**src/rtl/alu_arbiter_if.sv**
```systemverilog
// alu_arbiter_if: requester, ALU-side and response signals of the two-requester ALU arbiter.
// slave is the arbiter's view; master is the view of the requesters, ALU and response sink.
interface alu_arbiter_if #(
    parameter int DATA_WIDTH   = 36,
    parameter int ALU_OP_WIDTH = 3
);
    logic                    i_req0_valid, i_req1_valid;
    logic [DATA_WIDTH-1:0]   i_req0_a, i_req0_b, i_req1_a, i_req1_b;
    logic [ALU_OP_WIDTH-1:0] i_req0_op, i_req1_op;
    logic                    o_req0_ready, o_req1_ready;
    logic [DATA_WIDTH-1:0]   o_alu_a, o_alu_b, i_alu_result;
    logic [ALU_OP_WIDTH-1:0] o_alu_op;
    logic                    i_alu_zero, i_alu_negative;
    logic                    o_rsp_valid, o_rsp_id, o_rsp_zero, o_rsp_negative, i_rsp_ready;
    logic [DATA_WIDTH-1:0]   o_rsp_result;

    modport slave (
        input  i_req0_valid, i_req1_valid, i_req0_a, i_req0_b, i_req1_a, i_req1_b, i_req0_op, i_req1_op,
        output o_req0_ready, o_req1_ready,
        output o_alu_a, o_alu_b, o_alu_op,
        input  i_alu_result, i_alu_zero, i_alu_negative,
        output o_rsp_valid, o_rsp_id, o_rsp_result, o_rsp_zero, o_rsp_negative,
        input  i_rsp_ready
    );

    modport master (
        output i_req0_valid, i_req1_valid, i_req0_a, i_req0_b, i_req1_a, i_req1_b, i_req0_op, i_req1_op,
        input  o_req0_ready, o_req1_ready,
        input  o_alu_a, o_alu_b, o_alu_op,
        output i_alu_result, i_alu_zero, i_alu_negative,
        input  o_rsp_valid, o_rsp_id, o_rsp_result, o_rsp_zero, o_rsp_negative,
        output i_rsp_ready
    );
endinterface

```
**src/rtl/alu_arbiter.sv**
```systemverilog
// alu_arbiter: two-requester arbiter around a combinational ALU (IDLE -> EXEC -> RESP).
// Define ALU_ARB_FIXED_PRIORITY_EN for fixed priority to requester 0; default is round-robin.
module alu_arbiter #(
    parameter int DATA_WIDTH   = 36,
    parameter int ALU_OP_WIDTH = 3
) (
    input logic          i_clk,
    input logic          i_rst_n,
    alu_arbiter_if.slave bus
);
    typedef enum logic [1:0] {IDLE, EXEC, RESP} state_t;

    state_t                  state;
    logic [DATA_WIDTH-1:0]   a_q, b_q, res_q;
    logic [ALU_OP_WIDTH-1:0] op_q;
    logic                    id_q, zero_q, neg_q, gnt0, gnt1;

`ifdef ALU_ARB_FIXED_PRIORITY_EN
    assign gnt0 = state == IDLE && bus.i_req0_valid;
`else
    // last_q names the requester granted most recently; reset to 1 so requester 0 wins first
    logic last_q;
    assign gnt0 = state == IDLE && bus.i_req0_valid && (!bus.i_req1_valid || last_q);
`endif
    assign gnt1 = state == IDLE && bus.i_req1_valid && !gnt0;

    always_ff @(posedge i_clk or negedge i_rst_n) begin
        if (!i_rst_n) begin
            state  <= IDLE;
            a_q    <= '0;
            b_q    <= '0;
            op_q   <= '0;
            id_q   <= 1'b0;
            res_q  <= '0;
            zero_q <= 1'b0;
            neg_q  <= 1'b0;
`ifndef ALU_ARB_FIXED_PRIORITY_EN
            last_q <= 1'b1;
`endif
        end else begin
            case (state)
                IDLE: if (gnt0 || gnt1) begin
                    a_q   <= gnt1 ? bus.i_req1_a : bus.i_req0_a;
                    b_q   <= gnt1 ? bus.i_req1_b : bus.i_req0_b;
                    op_q  <= gnt1 ? bus.i_req1_op : bus.i_req0_op;
                    id_q  <= gnt1;
`ifndef ALU_ARB_FIXED_PRIORITY_EN
                    last_q <= gnt1;
`endif
                    state <= EXEC;
                end
                EXEC: begin
                    res_q  <= bus.i_alu_result;
                    zero_q <= bus.i_alu_zero;
                    neg_q  <= bus.i_alu_negative;
                    state  <= RESP;
                end
                RESP: if (bus.i_rsp_ready) state <= IDLE;
                default: state <= IDLE;
            endcase
        end
    end

    assign bus.o_req0_ready   = gnt0;
    assign bus.o_req1_ready   = gnt1;
    assign bus.o_alu_a        = a_q;
    assign bus.o_alu_b        = b_q;
    assign bus.o_alu_op       = op_q;
    assign bus.o_rsp_valid    = state == RESP;
    assign bus.o_rsp_id       = id_q;
    assign bus.o_rsp_result   = res_q;
    assign bus.o_rsp_zero     = zero_q;
    assign bus.o_rsp_negative = neg_q;
endmodule

```
**src/flat_wrapper.sv**
```systemverilog
// flat-port wrapper written by rule: the top's interface ports become plain ports
module alu_arbiter_flat 
#(
    parameter int DATA_WIDTH   = 36,
    parameter int ALU_OP_WIDTH = 3
)
  (i_clk, i_rst_n, bus_i_req0_valid, bus_i_req1_valid, bus_i_req0_a, bus_i_req0_b, bus_i_req1_a, bus_i_req1_b, bus_i_req0_op, bus_i_req1_op, bus_o_req0_ready, bus_o_req1_ready, bus_o_alu_a, bus_o_alu_b, bus_o_alu_op, bus_i_alu_result, bus_i_alu_zero, bus_i_alu_negative, bus_o_rsp_valid, bus_o_rsp_id, bus_o_rsp_result, bus_o_rsp_zero, bus_o_rsp_negative, bus_i_rsp_ready);
  alu_arbiter_if #(.DATA_WIDTH(DATA_WIDTH), .ALU_OP_WIDTH(ALU_OP_WIDTH)) bus_i ();
  input logic i_clk;
  input logic i_rst_n;
  input wire logic [$bits(bus_i.i_req0_valid)-1:0] bus_i_req0_valid;
  input wire logic [$bits(bus_i.i_req1_valid)-1:0] bus_i_req1_valid;
  input wire logic [$bits(bus_i.i_req0_a)-1:0] bus_i_req0_a;
  input wire logic [$bits(bus_i.i_req0_b)-1:0] bus_i_req0_b;
  input wire logic [$bits(bus_i.i_req1_a)-1:0] bus_i_req1_a;
  input wire logic [$bits(bus_i.i_req1_b)-1:0] bus_i_req1_b;
  input wire logic [$bits(bus_i.i_req0_op)-1:0] bus_i_req0_op;
  input wire logic [$bits(bus_i.i_req1_op)-1:0] bus_i_req1_op;
  output wire logic [$bits(bus_i.o_req0_ready)-1:0] bus_o_req0_ready;
  output wire logic [$bits(bus_i.o_req1_ready)-1:0] bus_o_req1_ready;
  output wire logic [$bits(bus_i.o_alu_a)-1:0] bus_o_alu_a;
  output wire logic [$bits(bus_i.o_alu_b)-1:0] bus_o_alu_b;
  output wire logic [$bits(bus_i.o_alu_op)-1:0] bus_o_alu_op;
  input wire logic [$bits(bus_i.i_alu_result)-1:0] bus_i_alu_result;
  input wire logic [$bits(bus_i.i_alu_zero)-1:0] bus_i_alu_zero;
  input wire logic [$bits(bus_i.i_alu_negative)-1:0] bus_i_alu_negative;
  output wire logic [$bits(bus_i.o_rsp_valid)-1:0] bus_o_rsp_valid;
  output wire logic [$bits(bus_i.o_rsp_id)-1:0] bus_o_rsp_id;
  output wire logic [$bits(bus_i.o_rsp_result)-1:0] bus_o_rsp_result;
  output wire logic [$bits(bus_i.o_rsp_zero)-1:0] bus_o_rsp_zero;
  output wire logic [$bits(bus_i.o_rsp_negative)-1:0] bus_o_rsp_negative;
  input wire logic [$bits(bus_i.i_rsp_ready)-1:0] bus_i_rsp_ready;
  assign bus_i.i_req0_valid = bus_i_req0_valid;
  assign bus_i.i_req1_valid = bus_i_req1_valid;
  assign bus_i.i_req0_a = bus_i_req0_a;
  assign bus_i.i_req0_b = bus_i_req0_b;
  assign bus_i.i_req1_a = bus_i_req1_a;
  assign bus_i.i_req1_b = bus_i_req1_b;
  assign bus_i.i_req0_op = bus_i_req0_op;
  assign bus_i.i_req1_op = bus_i_req1_op;
  assign bus_o_req0_ready = bus_i.o_req0_ready;
  assign bus_o_req1_ready = bus_i.o_req1_ready;
  assign bus_o_alu_a = bus_i.o_alu_a;
  assign bus_o_alu_b = bus_i.o_alu_b;
  assign bus_o_alu_op = bus_i.o_alu_op;
  assign bus_i.i_alu_result = bus_i_alu_result;
  assign bus_i.i_alu_zero = bus_i_alu_zero;
  assign bus_i.i_alu_negative = bus_i_alu_negative;
  assign bus_o_rsp_valid = bus_i.o_rsp_valid;
  assign bus_o_rsp_id = bus_i.o_rsp_id;
  assign bus_o_rsp_result = bus_i.o_rsp_result;
  assign bus_o_rsp_zero = bus_i.o_rsp_zero;
  assign bus_o_rsp_negative = bus_i.o_rsp_negative;
  assign bus_i.i_rsp_ready = bus_i_rsp_ready;
  alu_arbiter #(.DATA_WIDTH(DATA_WIDTH), .ALU_OP_WIDTH(ALU_OP_WIDTH)) u_core (.i_clk(i_clk), .i_rst_n(i_rst_n), .bus(bus_i));
endmodule
```
**config.mk**
```make
export PLATFORM = asap7
export DESIGN_NAME = alu_arbiter_flat
export DESIGN_NICKNAME = d
export VERILOG_FILES = /design/src/rtl/alu_arbiter_if.sv /design/src/rtl/alu_arbiter.sv /design/src/flat_wrapper.sv
export SDC_FILE = /design/constraint.sdc
export NUM_CORES = 1
export LEC_CHECK = 0
export BUFFER_PORTS_ARGS = -buffer_cell BUFx2_ASAP7_75t_R
export CELL_PAD_IN_SITES_DETAIL_PLACEMENT = 0
export CELL_PAD_IN_SITES_GLOBAL_PLACEMENT = 1
export CORE_UTILIZATION = 38
export CORNER = BC
export DETAILED_ROUTE_END_ITERATION = 8
export PLACE_DENSITY = 0.83
export SLEW_MARGIN = 20
export SYNTH_ARGS = -nofsm -noshare
export SYNTH_HDL_FRONTEND = slang
export SYNTH_SLANG_ARGS = --single-unit
```
**constraint.sdc**
```tcl
# times in ps, capacitances in fF
create_clock -name i_clk -period 230 [get_ports i_clk]
set_input_delay 46 -clock i_clk [delete_from_list [all_inputs] [get_ports i_clk]]
set_output_delay 46 -clock i_clk [all_outputs]
set_load 0.5 [all_outputs]
```
Word level (Yosys, flattened, before mapping)
Cells that the tools add are included.
Cells by class
  $add $sub $neg: 0
  magnitude comparators: 0
  reductions and logical operators: 11
  shifts and indexed selects: 0
  multipliers: 0
  bitwise logic cells: 0
  equality and inequality tests: 4
  div/mod/pow operators: 0
  mux-type cells: 6
Operator list (number)
  36-bit two-way mux: 2
  2-bit case mux with 3 select lines: 1
  1-bit logical AND: 4
  2-bit two-way mux: 2
  2-bit AND reduction: 2
  3-bit two-way mux: 1
  2-bit by 1-bit == test with 1-bit output, second input constant: 1
  2-bit == test, second input constant: 1
  1-bit zero test: 2
  2-bit zero test: 1
  1-bit logical OR: 2
  2-bit by 1-bit inequality test with 1-bit output, second input constant: 1
  2-bit inequality test, second input constant: 1
Word-level totals
  memory bits (writable): 0
  bits in read-only memories: 0
  bits in registers: 117
  output and inout bits: 117
  bits in latches: 0
  memories: 0

Logic depth before layout (Yosys ltp)
Gate-level depths: netlist of the first run.
  word-level depth: 8
  mapped depth: 6
  mapped depth without buffers: 5

Worst setup path before layout of the first run
OpenSTA, ideal clock, no wires.
  path type: register -> register
  start point: register u_core.state[0]
  end point: register u_core.a_q[0] (netlist: u_core.bus.o_alu_a[0])
  path slack: 48.5 ps
  period minus slack after synthesis: 181.5 ps
  data required time: 215.4 ps
  setup time: 14.6 ps
  arrival: 166.8 ps
  stages on the path, launching flop included: 7
  path through: DFFASRHQNx1 -> OA211x2 -> BUFx6f -> INVx2 -> BUFx3 -> BUFx3 -> AO21x2
Between the ends
  word-level cells in the longest chain between the ends: 7
  elaborated cells between the ends (all ways): 9
Ends and longest elaborated chain
  start, declared: RTL line alu_arbiter.sv:13  | state_t state;
  start signal, assigned: RTL line alu_arbiter.sv:29  | state <= IDLE;
  start signal, assigned: RTL line alu_arbiter.sv:50  | state <= EXEC;
  start signal, assigned: RTL line alu_arbiter.sv:56  | state <= RESP;
  2-bit zero test *: RTL line alu_arbiter.sv:23, alu_arbiter.sv:25, alu_arbiter.sv:41
  1-bit logical AND (2 in a row): RTL line alu_arbiter.sv:23  | assign gnt0 = state == IDLE && bus.i_req0_valid && (!bus.i_req1_valid || last_q);
  1-bit zero test: RTL line alu_arbiter.sv:25  | assign gnt1 = state == IDLE && bus.i_req1_valid && !gnt0;
  1-bit logical AND: RTL line alu_arbiter.sv:25
  1-bit logical OR: RTL line alu_arbiter.sv:42  | IDLE: if (gnt0 || gnt1) begin
  2-bit AND reduction (no line)
  end signal, assigned: RTL line alu_arbiter.sv:43  | a_q <= gnt1 ? bus.i_req1_a : bus.i_req0_a;
  end, declared: RTL line alu_arbiter.sv:14  | logic [DATA_WIDTH-1:0] a_q, b_q, res_q;
Every way passes the cells marked *; elsewhere a longest branch is shown, timed or not.
A chain may end at the register's enable or synchronous reset.

Worst setup path in the final report of the first run
  start point: register u_core.state[0]
  end point: output port bus_o_req1_ready
Between the ends
  word-level cells in the longest chain between the ends: 5
  elaborated cells between the ends (all ways): 6
Ends and longest elaborated chain
  2-bit zero test *: RTL line alu_arbiter.sv:23, alu_arbiter.sv:25
  1-bit logical AND (2 in a row): RTL line alu_arbiter.sv:23
  1-bit zero test: RTL line alu_arbiter.sv:25
  1-bit logical AND *: RTL line alu_arbiter.sv:25
  end, declared: RTL line flat_wrapper.sv:20  | output wire logic [$bits(bus_i.o_req1_ready)-1:0] bus_o_req1_ready;
Marked as above.

==> reports/metrics.yaml, run 1 <==
status:
  status: "completed"
setup_path:
  worst-r2r-cell-count: 5
  cpMaxStageDelayCell: "DFFASRHQNx1"
  cp.arrival_ps: 171
  r2r_start: "u_core.state[0]"
  cp_cell_sequence: "NAND3x1 > AO21x2 > INVx1 > BUFx2"
  slowest_delay_ps: 46
  required_ps: 184
  crit_fanout: 3
  cp-start-kind: "flop"
  r2r_slack_ps: 22
  path_class: "reg2out"
  worst_setup_path_end_kind: "primary output"
  r2r-end: "u_core.bus.o_alu_b[25]"
run:
  drv_cap: 0
synth:
  synth-compound-area-share: 0.329
  synth_adder_area_share: 0
  synth-seq-area-share: 0.512
  synth_top_area_share: 0.512
  syn_avg_cell_area_sq_um: 0.167
  synthCells: 517
  ys_seq_elements: 117
  yosysMostFrequentCell: "INVx1"
  netlist_area_sq_um: 86.6
  synth_ff_type: "DFFASRHQNx1"
  post-synth-top-area-cell: "DFFASRHQNx1"
  synth-xor-area-share: 0
  synth_common_cells: "119 x INVx1, 117 x DFFASRHQNx1, 75 x AO21x1"
  synthDistinctLibCells: 18
  ys_warn_count: 1
  synth_async_sr_flop_share: 1.00
  synth_simple_gate_area_frac: 0.0453
  synth_area_leaders: "DFFASRHQNx1 51%, OA221x2 20%, AO21x1 7.6%, INVx1 6.0%, AO21x2 4.8%"
  synth_comb_area_leader: "compound AO/OA/AOI/OAI gates"
global_routing:
  globalRouteOverflowTotal: 0
  grt_max_degree: 58
  globalRouteTotalUtil: 0.0941
  grt_pass1_wl_um: 3440
  first_global_vias: 6563
power:
  ir_drop_mv: 10.1
  power_density_mw_per_mm2: 38500
  leakage_nw: 53.5
die:
  start_util: 0.387
  die_w_um: 17.1
  rows: 55
  ioPinCount: 310
  core_area_sq_um: 224
  die_y_um: 17.1
  die_area_sq_um: 292
placement:
  place.gp.congestion: 0.549
  dp_hpwl_um: 1740
  pre_cts_ws_ps: 29.7
  portBuffers: 309
finish:
  final_util: 0.553
  syn2layout_area_growth_pct: 42.8
  drive_gt1_frac: 0.528
  final_nets: 1179
  num_antenna_cells: 0
timing:
  setup_slack_ps: 12.9
  finalClockSkew_ps: 3.58
  grt_setup_unrepaired: "false"
  tns_ps: 0
  finalHoldViolations: 0
  slew_violations: 0
  slew_headroom: 0.555
  final.period_utilization: 0.944
  fmax_mhz: 4610
  setup_viol: 0
  worst_slew_pin_slew_ps: 142
  final.min_clock_period_ps: 217
detailed_routing:
  wirelength_m2_um: 839
  vias: 7006
  routed_wirelength_um: 2310
  viasPerCell: 6.32
  drc: 0
  firstDrtPassIters: 4
  m3_length_um: 943
  wire_per_inst_um: 2.08
  antenna_left: 0
  wl_m4_um: 360
  drtIter0Drc: 113
cts:
  cts_buffers: 17
  htree_levels: 4
  clockBufferDepth: 2
  postCtsResizedCells: 0
  cts_tree: "built"
  path_clk_slew_ps: 12
  clock_sinks: 117
  root_buffer: "BUFx4"
  clock_latency_ps: 61
min_path:
  min_to: "u_core.bus.o_rsp_negative"
  hold_class: "in2reg"
  hold_path_depth: 3
  min_from: "bus_i_alu_negative"
-- worst max-delay path by stage --
stage / from / end / cells after the start
global route: u_core.state[0] / bus_o_req1_ready / 4
CTS: u_core.state[0] / bus_o_req1_ready / 4
detailed placement: u_core.state[0] / u_core.bus.o_alu_b[31] / 4
floorplan: u_core.state[0] / u_core.bus.o_alu_a[0] / 6
finish: u_core.state[0] / bus_o_req1_ready / 4
global placement: u_core.state[0] / u_core.bus.o_alu_b[32] / 4
-- per-layer routing --
metal  up-vias  share of wire  track usage
M1        2566              -            -
M2        3708           0.36        0.213
M3         562           0.41        0.157
M4         168           0.16       0.0581
M5           2          0.071       0.0434
M6           0              0            0
M7           -              0            0
-- worst max-delay path, delay by kind of cell, from the launching register on --
family / cells / cell delay, ps
and+or+nand+nor: 1 / 19
DFF: 1 / 46
AOI/OAI and AO/OA: 1 / 18
buffers and inverters: 2 / 28
-- where the power goes --
part           internal (mW)  switching, mW
combinational           1.26           1.07
sequential              1.39          0.179
clock                  0.494          0.373
total                   3.14           1.62
-- flip-flops by register name, summed over array words and instances, names as in the netlist --
signal                     count
u_core.bus.o_alu_a            36
u_core.state                   2
u_core.bus.o_rsp_result       36
u_core.bus.o_rsp_zero          1
u_core.bus.o_alu_b            36
u_core.last_q                  1
u_core.bus.o_rsp_id            1
u_core.bus.o_rsp_negative      1
u_core.bus.o_alu_op            3
-- layout by cell type (no fill, tap or decap) --
cell type / instances
NOR2x2: 1
DFFASRHQNx1: 117
BUFx12: 1
AND2x2: 1
NAND3x1: 1
OA221x2: 74
OA211x2: 1
NAND2x1: 2
INVx3: 3
INVx4: 4
BUFx6f: 10
INVx5: 6
BUFx10: 16
BUFx2: 352
TIEHIx1: 117
BUFx3: 13
INVx2: 1
NOR2x1: 39
AO21x1: 74
BUFx4: 1
BUFx8: 1
AOI22x1: 1
AO21x2: 42
AOI21x1: 2
INVx1: 119
-- area by class of cell --
cell class	count	area, sq um
clock buffer	19	3.78
clock inverter	13	1.18
fill	1228	100
inverter	120	5.26
multi-input combinational	238	32.5
sequential	117	44.4
tap	110	3.21
tie	117	5.12
timing repair buffer	375	28.3
-- repair_timing --
action                                 in CTS  in global routing
hold buffers                               42                  1
setup endpoints to repair                   1                  1
setup buffers                               2                  2
endpoints found under the hold margin      48                  1
-- stage by stage --
stage          cells  total power, mW  cell area, sq um  hold WS [ps]
2_1_floorplan    633             3.27              91.7          20.2
3_3_place_gp    1030             3.87               115          38.4
3_5_place_dp    1030             3.88               115          39.0
4_1_cts         1106             4.78               123         0.465
5_1_grt         1109             4.93               124          5.02
6_report        1109             4.76               124          8.25
-- cells by family after synthesis --
| kind of cell | after synthesis |
|---|---|
| AO/OA/AOI/OAI | 194 |
| buffers and inverters | 161 |
| flip-flops | 117 |
| other | 1 |
| AND/OR/NAND/NOR | 44 |
Note: power is estimated with default switching activity, not from simulation.
==> run 2: changes to the inputs <==
--- a/config.mk
+++ b/config.mk
@@ -6,11 +6,10 @@
 export NUM_CORES = 1
 export LEC_CHECK = 0
 export BUFFER_PORTS_ARGS = -buffer_cell BUFx2_ASAP7_75t_R
-export CELL_PAD_IN_SITES_DETAIL_PLACEMENT = 0
-export CELL_PAD_IN_SITES_GLOBAL_PLACEMENT = 1
-export CORE_UTILIZATION = 38
+export CORE_UTILIZATION = 49
 export CORNER = BC
 export DETAILED_ROUTE_END_ITERATION = 8
+export GPL_TIMING_DRIVEN = 1
 export PLACE_DENSITY = 0.83
 export SLEW_MARGIN = 20
 export SYNTH_ARGS = -nofsm -noshare
==> reports/metrics.yaml, run 2 (synthesized netlist as in run 1, its figures left out) <==
run:
  drv_cap: 0  # unchanged
die:
  start_util: 0.505  # was 0.387
  rows: 48  # was 55
  die_area_sq_um: 234  # was 292 sq um
  die_w_um: 15.3  # was 17.1 um
  die_y_um: 15.3  # was 17.1 um
  ioPinCount: 310  # unchanged
  core_area_sq_um: 171  # was 224 sq um
detailed_routing:
  wirelength_m2_um: 738  # was 839 um
  m3_length_um: 1010  # was 943 um
  antenna_left: 0  # unchanged
  viasPerCell: 6.43  # was 6.32
  wire_per_inst_um: 2.08  # about the same
  firstDrtPassIters: 4  # unchanged
  vias: 7052  # was 7006
  wl_m4_um: 366  # was 360 um
  routed_wirelength_um: 2280  # was 2310 um
  drtIter0Drc: 146  # was 113
  drc: 0  # unchanged
setup_path:
  slowest_delay_ps: 46  # about the same
  path_buf_inv: 2  # unchanged
  worst_setup_path_end_kind: "flop"  # was primary output
  cp.arrival_ps: 273  # was 171 ps
  cp-start-kind: "flop"  # unchanged
  crit_fanout: 38  # was 3
  cpMaxStageDelayCell: "DFFASRHQNx1"  # unchanged
  cp_cell_sequence: "BUFx3 > OA211x2 > BUFx6f > OA221x2 > AO21x2"  # was NAND3x1 > AO21x2 > INVx1 > BUFx2
  path_delay_family: "compound AO/OA/AOI/OAI gates"  # was flip-flops
  path_class: "reg2reg"  # was reg2out
  required_ps: 285  # was 184 ps
status:
  status: "completed"  # unchanged
cts:
  cts_tree: "built"  # unchanged
  root_buffer: "BUFx4"  # unchanged
  htree_levels: 4  # unchanged
  path_clk_slew_ps: 12  # about the same
  postCtsResizedCells: 0  # unchanged
  clock_latency_ps: 60  # was 61 ps
  clockBufferDepth: 2  # unchanged
  clock_sinks: 117  # unchanged
  cts_buffers: 17  # unchanged
finish:
  final_cell_mix: "352 x BUFx2, 119 x INVx1, 117 x DFFASRHQNx1, 117 x TIEHIx1"  # unchanged
  fin_area_sq_um: 124  # about the same
  final_nets: 1181  # was 1179
  num_antenna_cells: 0  # unchanged
  syn2layout_area_growth_pct: 43.2  # was 42.8%
  drive_gt1_frac: 0.528  # about the same
  final_common_cell: "BUFx2"  # unchanged
power:
  ir_drop_mv: 9.87  # was 10.1 mV
  leakage_nw: 54.4  # was 53.5 nW
  power_density_mw_per_mm2: 39100  # was 38500 mW/mm^2
  power_mw: 4.84  # was 4.76 mW
min_path:
  hold_class: "in2async"  # was in2reg
global_routing:
  globalRouteOverflowTotal: 0  # unchanged
  grt_pass1_wl_um: 3490  # was 3440 um
  globalRouteTotalUtil: 0.118  # was 0.0941
  first_global_vias: 6816  # was 6563
  grt_max_degree: 47  # was 58
placement:
  place.gp.congestion: 0.599  # was 0.549
  post_dp_cell_area_sq_um: 115  # about the same
  portBuffers: 309  # unchanged
  dp_hpwl_um: 1750  # was 1740 um
timing:
  tns_ps: 0  # unchanged
  slew_violations: 0  # unchanged
  finalHoldViolations: 0  # unchanged
  fmax_mhz: 4590  # was 4610 MHz
  finalClockSkew_ps: 3.06  # was 3.58 ps
  final.period_utilization: 0.947  # was 0.944
  setup_viol: 0  # unchanged
  final.min_clock_period_ps: 218  # was 217 ps
  worst_slew_pin_slew_ps: 110  # was 142 ps
  slew_headroom: 0.657  # was 0.555
  grt_setup_unrepaired: "false"  # unchanged
==> run 2: cell types whose count changed in the layout (fill, tap and decap cells not counted) <==
cell / change
BUFx3: +1
BUFx12: +2
BUFx8: +2
INVx3: +2
INVx4: -3
BUFx6f: +4
INVx5: -6
==> run 2: final timing paths <==
| path | start | to | slack, ps | cells past startpoint |
|---|---|---|---|---|
| max in group asynchronous | i_rst_n | u_core.bus.o_rsp_result[4] | 149 | 4 |
| min in group i_clk | bus_i_rsp_ready | u_core.state[1] | 3 | 3 |
| worst max-delay path | u_core.state[0] | u_core.bus.o_alu_a[33] | 12 | 5 |
| worst min register to register | u_core.bus.o_alu_a[11] | u_core.bus.o_alu_a[11] | 39 | 1 |
| worst min-delay path | i_rst_n | u_core.bus.o_rsp_result[8] | 3 | 2 |
| worst max register to register | u_core.state[0] | u_core.bus.o_alu_a[33] | 12 | 5 |
==> run 2: area by class of cell <==
cell class              instances  area [sq um]
tie cells                     117          5.12
fillers                       781          47.5
inverters                     120          5.26
clock buffers                  26          4.81
flip-flops and latches        117          44.4
repair buffers                377          28.7
multi-input cells             238          32.5
well taps                      96          2.80
clock inverters                 6         0.452
==> run 2: report_power, final <==
part | leakage, nW | switching [mW] | total [mW] | internal [mW]
sequential | 13.8 | 0.187 | 1.57 | 1.39
combinational | 35.8 | 1.08 | 2.36 | 1.28
clock | 4.79 | 0.320 | 0.905 | 0.584
==> run 2: repair_timing <==
action                                  4_1_cts  5_1_grt
hold buffers                                 40        0
pin swaps                                     0        1
gates cloned                                  0        0
setup buffers                                 2        3
hold endpoints to repair                     49        0
endpoints found under the setup margin        1        2
==> run 2: worst register-to-register path: stages, from the launching register on <==
cell and delay (ps):
DFFASRHQNx1 46, BUFx3 21, OA211x2 35, BUFx6f 20
OA221x2 72, AO21x2 18
==> run 2: per-stage QoR <==
step / std cells / setup WS (ps) / hold WS (ps) / util
finish: 1097 / 12.1 / 2.92 / 0.723
global route: 1097 / 9.82 / 0.318 / 0.723
CTS: 1094 / 2.30 / 0.810 / 0.722
detailed placement: 1020 / 29.7 / 38.7 / 0.673
global placement: 1020 / 32.7 / 38.4 / 0.673
floorplan: 633 / 48.5 / 20.2 / -
==> run 2: metal layers <==
layer	global-route usage	up-vias	part of all wire
M7	0	-	0
M6	0	0	0
M5	0.0527	0	0.071
M4	0.0641	155	0.16
M3	0.221	618	0.44
M2	0.251	3709	0.32
M1	-	2570	-
==> run 3: changes to the inputs <==
--- a/config.mk
+++ b/config.mk
@@ -6,7 +6,9 @@
 export NUM_CORES = 1
 export LEC_CHECK = 0
 export BUFFER_PORTS_ARGS = -buffer_cell BUFx2_ASAP7_75t_R
-export CORE_UTILIZATION = 49
+export CELL_PAD_IN_SITES_DETAIL_PLACEMENT = 1
+export CELL_PAD_IN_SITES_GLOBAL_PLACEMENT = 2
+export CORE_UTILIZATION = 31
 export CORNER = BC
 export DETAILED_ROUTE_END_ITERATION = 8
 export GPL_TIMING_DRIVEN = 1
==> reports/metrics.yaml, run 3 (synthesized netlist as in run 1, its figures left out) <==
run:
  drv_cap: 0  # unchanged
setup_path:
  path_class: "reg2out"  # was reg2reg
  crit_fanout: 4  # was 38
  worst_setup_path_end_kind: "primary output"  # was flop
  required_ps: 184  # was 285 ps
  cpMaxStageDelayCell: "DFFASRHQNx1"  # unchanged
  slowest_delay_ps: 52  # was 46 ps
  r2r_slack_ps: 27  # was 12 ps
  path_delay_family: "flip-flops"  # was compound AO/OA/AOI/OAI gates
  cp_cell_sequence: "NAND3x1 > AO21x2 > INVx2 > BUFx2"  # was BUFx3 > OA211x2 > BUFx6f > OA221x2 > AO21x2
  cp-start-kind: "flop"  # unchanged
  cp.arrival_ps: 176  # was 273 ps
  path_buf_inv: 2  # unchanged
power:
  p_sw_mw: 1.62  # was 1.59 mW
  clockPowerShare: 0.184  # was 0.187
  power_frac_comb: 0.490  # was 0.488
  internal_power_mw: 3.20  # was 3.25 mW
  p_sw_frac: 0.336  # was 0.328
  power_density_mw_per_mm2: 38500  # was 39100 mW/mm^2
  leakage_nw: 54.6  # was 54.4 nW
  p_seq_frac: 0.326  # was 0.325
  ir_drop_mv: 12.5  # was 9.87 mV
placement:
  pre_cts_ws_ps: 33.0  # was 29.7 ps
  place.gp.congestion: 0.551  # was 0.599
  portBuffers: 309  # unchanged
  place_inst: 1054  # was 1020
  dp_hpwl_um: 1980  # was 1750 um
global_routing:
  globalRouteOverflowTotal: 0  # unchanged
  globalRouteTotalUtil: 0.0875  # was 0.118
  first_global_vias: 7093  # was 6816
  grt_max_degree: 41  # was 47
  grt_pass1_wl_um: 3780  # was 3490 um
timing:
  grt_setup_unrepaired: "false"  # unchanged
  final.min_clock_period_ps: 222  # was 218 ps
  tns_ps: 0  # unchanged
  setup_slack_ps: 8.30  # was 12.1 ps
  fmax_mhz: 4510  # was 4590 MHz
  hold_ws_ps: 6.93  # was 2.92 ps
  slew_violations: 0  # unchanged
  setup_viol: 0  # unchanged
  final.period_utilization: 0.964  # was 0.947
  worst_slew_pin_slew_ps: 116  # was 110 ps
  finalHoldViolations: 0  # unchanged
  finalClockSkew_ps: 4.49  # was 3.06 ps
  slew_headroom: 0.637  # was 0.657
die:
  core_area_sq_um: 275  # was 171 sq um
  die_y_um: 18.7  # was 15.3 um
  rows: 61  # was 48
  die_area_sq_um: 350  # was 234 sq um
  ioPinCount: 310  # unchanged
  start_util: 0.315  # was 0.505
  die_w_um: 18.7  # was 15.3 um
detailed_routing:
  vias: 6990  # was 7052
  drc: 0  # unchanged
  wire_per_inst_um: 2.23  # was 2.08 um
  routed_wirelength_um: 2530  # was 2280 um
  wl_m4_um: 278  # was 366 um
  drtIter0Drc: 77  # was 146
  wirelength_m2_um: 922  # was 738 um
  firstDrtPassIters: 3  # was 4
  top_layer: "M5"  # unchanged
  antenna_left: 0  # unchanged
  viasPerCell: 6.17  # was 6.43
  m3_length_um: 1080  # was 1010 um
cts:
  cts_tree: "built"  # unchanged
  clock_latency_ps: 63  # was 60 ps
  clock_sinks: 117  # unchanged
  clockBufferDepth: 2  # unchanged
  cts_buffers: 17  # unchanged
  path_clk_slew_ps: 13  # was 12 ps
  htree_levels: 4  # unchanged
  root_buffer: "BUFx4"  # unchanged
min_path:
  hold_class: "in2reg"  # was in2async
finish:
  fin_cells: 1132  # was 1097
  num_antenna_cells: 0  # unchanged
  fillers: 1843  # was 781
  final_util: 0.456  # was 0.723
  syn2layout_area_growth_pct: 44.6  # was 43.2%
  final_cell_mix: "350 x BUFx2, 118 x INVx1, 117 x DFFASRHQNx1, 117 x TIEHIx1"  # was 352 x BUFx2, 119 x INVx1, 117 x DFFASRHQNx1, 117 x TIEHIx1
  final_nets: 1191  # was 1181
  final_common_cell: "BUFx2"  # unchanged
  drive_gt1_frac: 0.534  # was 0.528
status:
  status: "completed"  # unchanged
## run 3: power by group through the flow
stage / sequential [mW] / combinational, mW / clock, mW
floorplan: 1.57 / 1.70 / 0
global placement: 1.58 / 2.33 / 0
detailed placement: 1.59 / 2.34 / 0
CTS: 1.57 / 2.38 / 0.899
global route: 1.59 / 2.49 / 0.923
finish: 1.57 / 2.36 / 0.887
## run 3: worst min-delay path, stage by stage
cell and delay, ps:
BUFx2 11, BUFx2 12, AO21x1 14
## run 3: area by class of cell
class / count / area [sq um] / share of cell area
multi-input cells: 238 / 32.5 / 0.260
inverters: 120 / 5.28 / 0.0422
tie cells: 117 / 5.12 / 0.0409
repair buffers: 387 / 29.3 / 0.234
clock inverters: 10 / 0.860 / 0.00687
well taps: 122 / 3.56 / 0.0284
flip-flops and latches: 117 / 44.4 / 0.354
clock buffers: 21 / 4.18 / 0.0334
## run 3: final timing paths
path	start	cells after the start	to
worst max-delay path	u_core.state[1]	4	bus_o_req1_ready
worst min-delay path	bus_i_alu_result[33]	3	u_core.bus.o_rsp_result[33]
worst max register to register	u_core.state[1]	6	u_core.bus.o_alu_b[8]
worst min register to register	u_core.bus.o_rsp_id	1	u_core.bus.o_rsp_id
max in group asynchronous	i_rst_n	3	u_core.bus.o_alu_b[1]
min in group asynchronous	i_rst_n	2	u_core.bus.o_rsp_result[23]
## run 3: metal layers
layer	up-vias	GRT usage
M7	-	0
M6	0	0
M5	0	0.0507
M4	212	0.0418
M3	490	0.160
M2	3699	0.184
M1	2589	-
## run 3: timing repair
item	4_1_cts	5_1_grt
endpoints found under the hold margin	41	0
hold buffers	42	0
endpoints found under the setup margin	2	1
pin swaps	1	1
setup buffers	2	3
resized for setup	0	1
## run 3: stage by stage
| step | power, mW | area, sq um |
|---|---|---|
| floorplan | 3.27 | 91.7 |
| global placement | 3.91 | 117 |
| detailed placement | 3.93 | 117 |
| finish | 4.81 | 125 |
| CTS | 4.85 | 125 |
| global route | 5.01 | 125 |
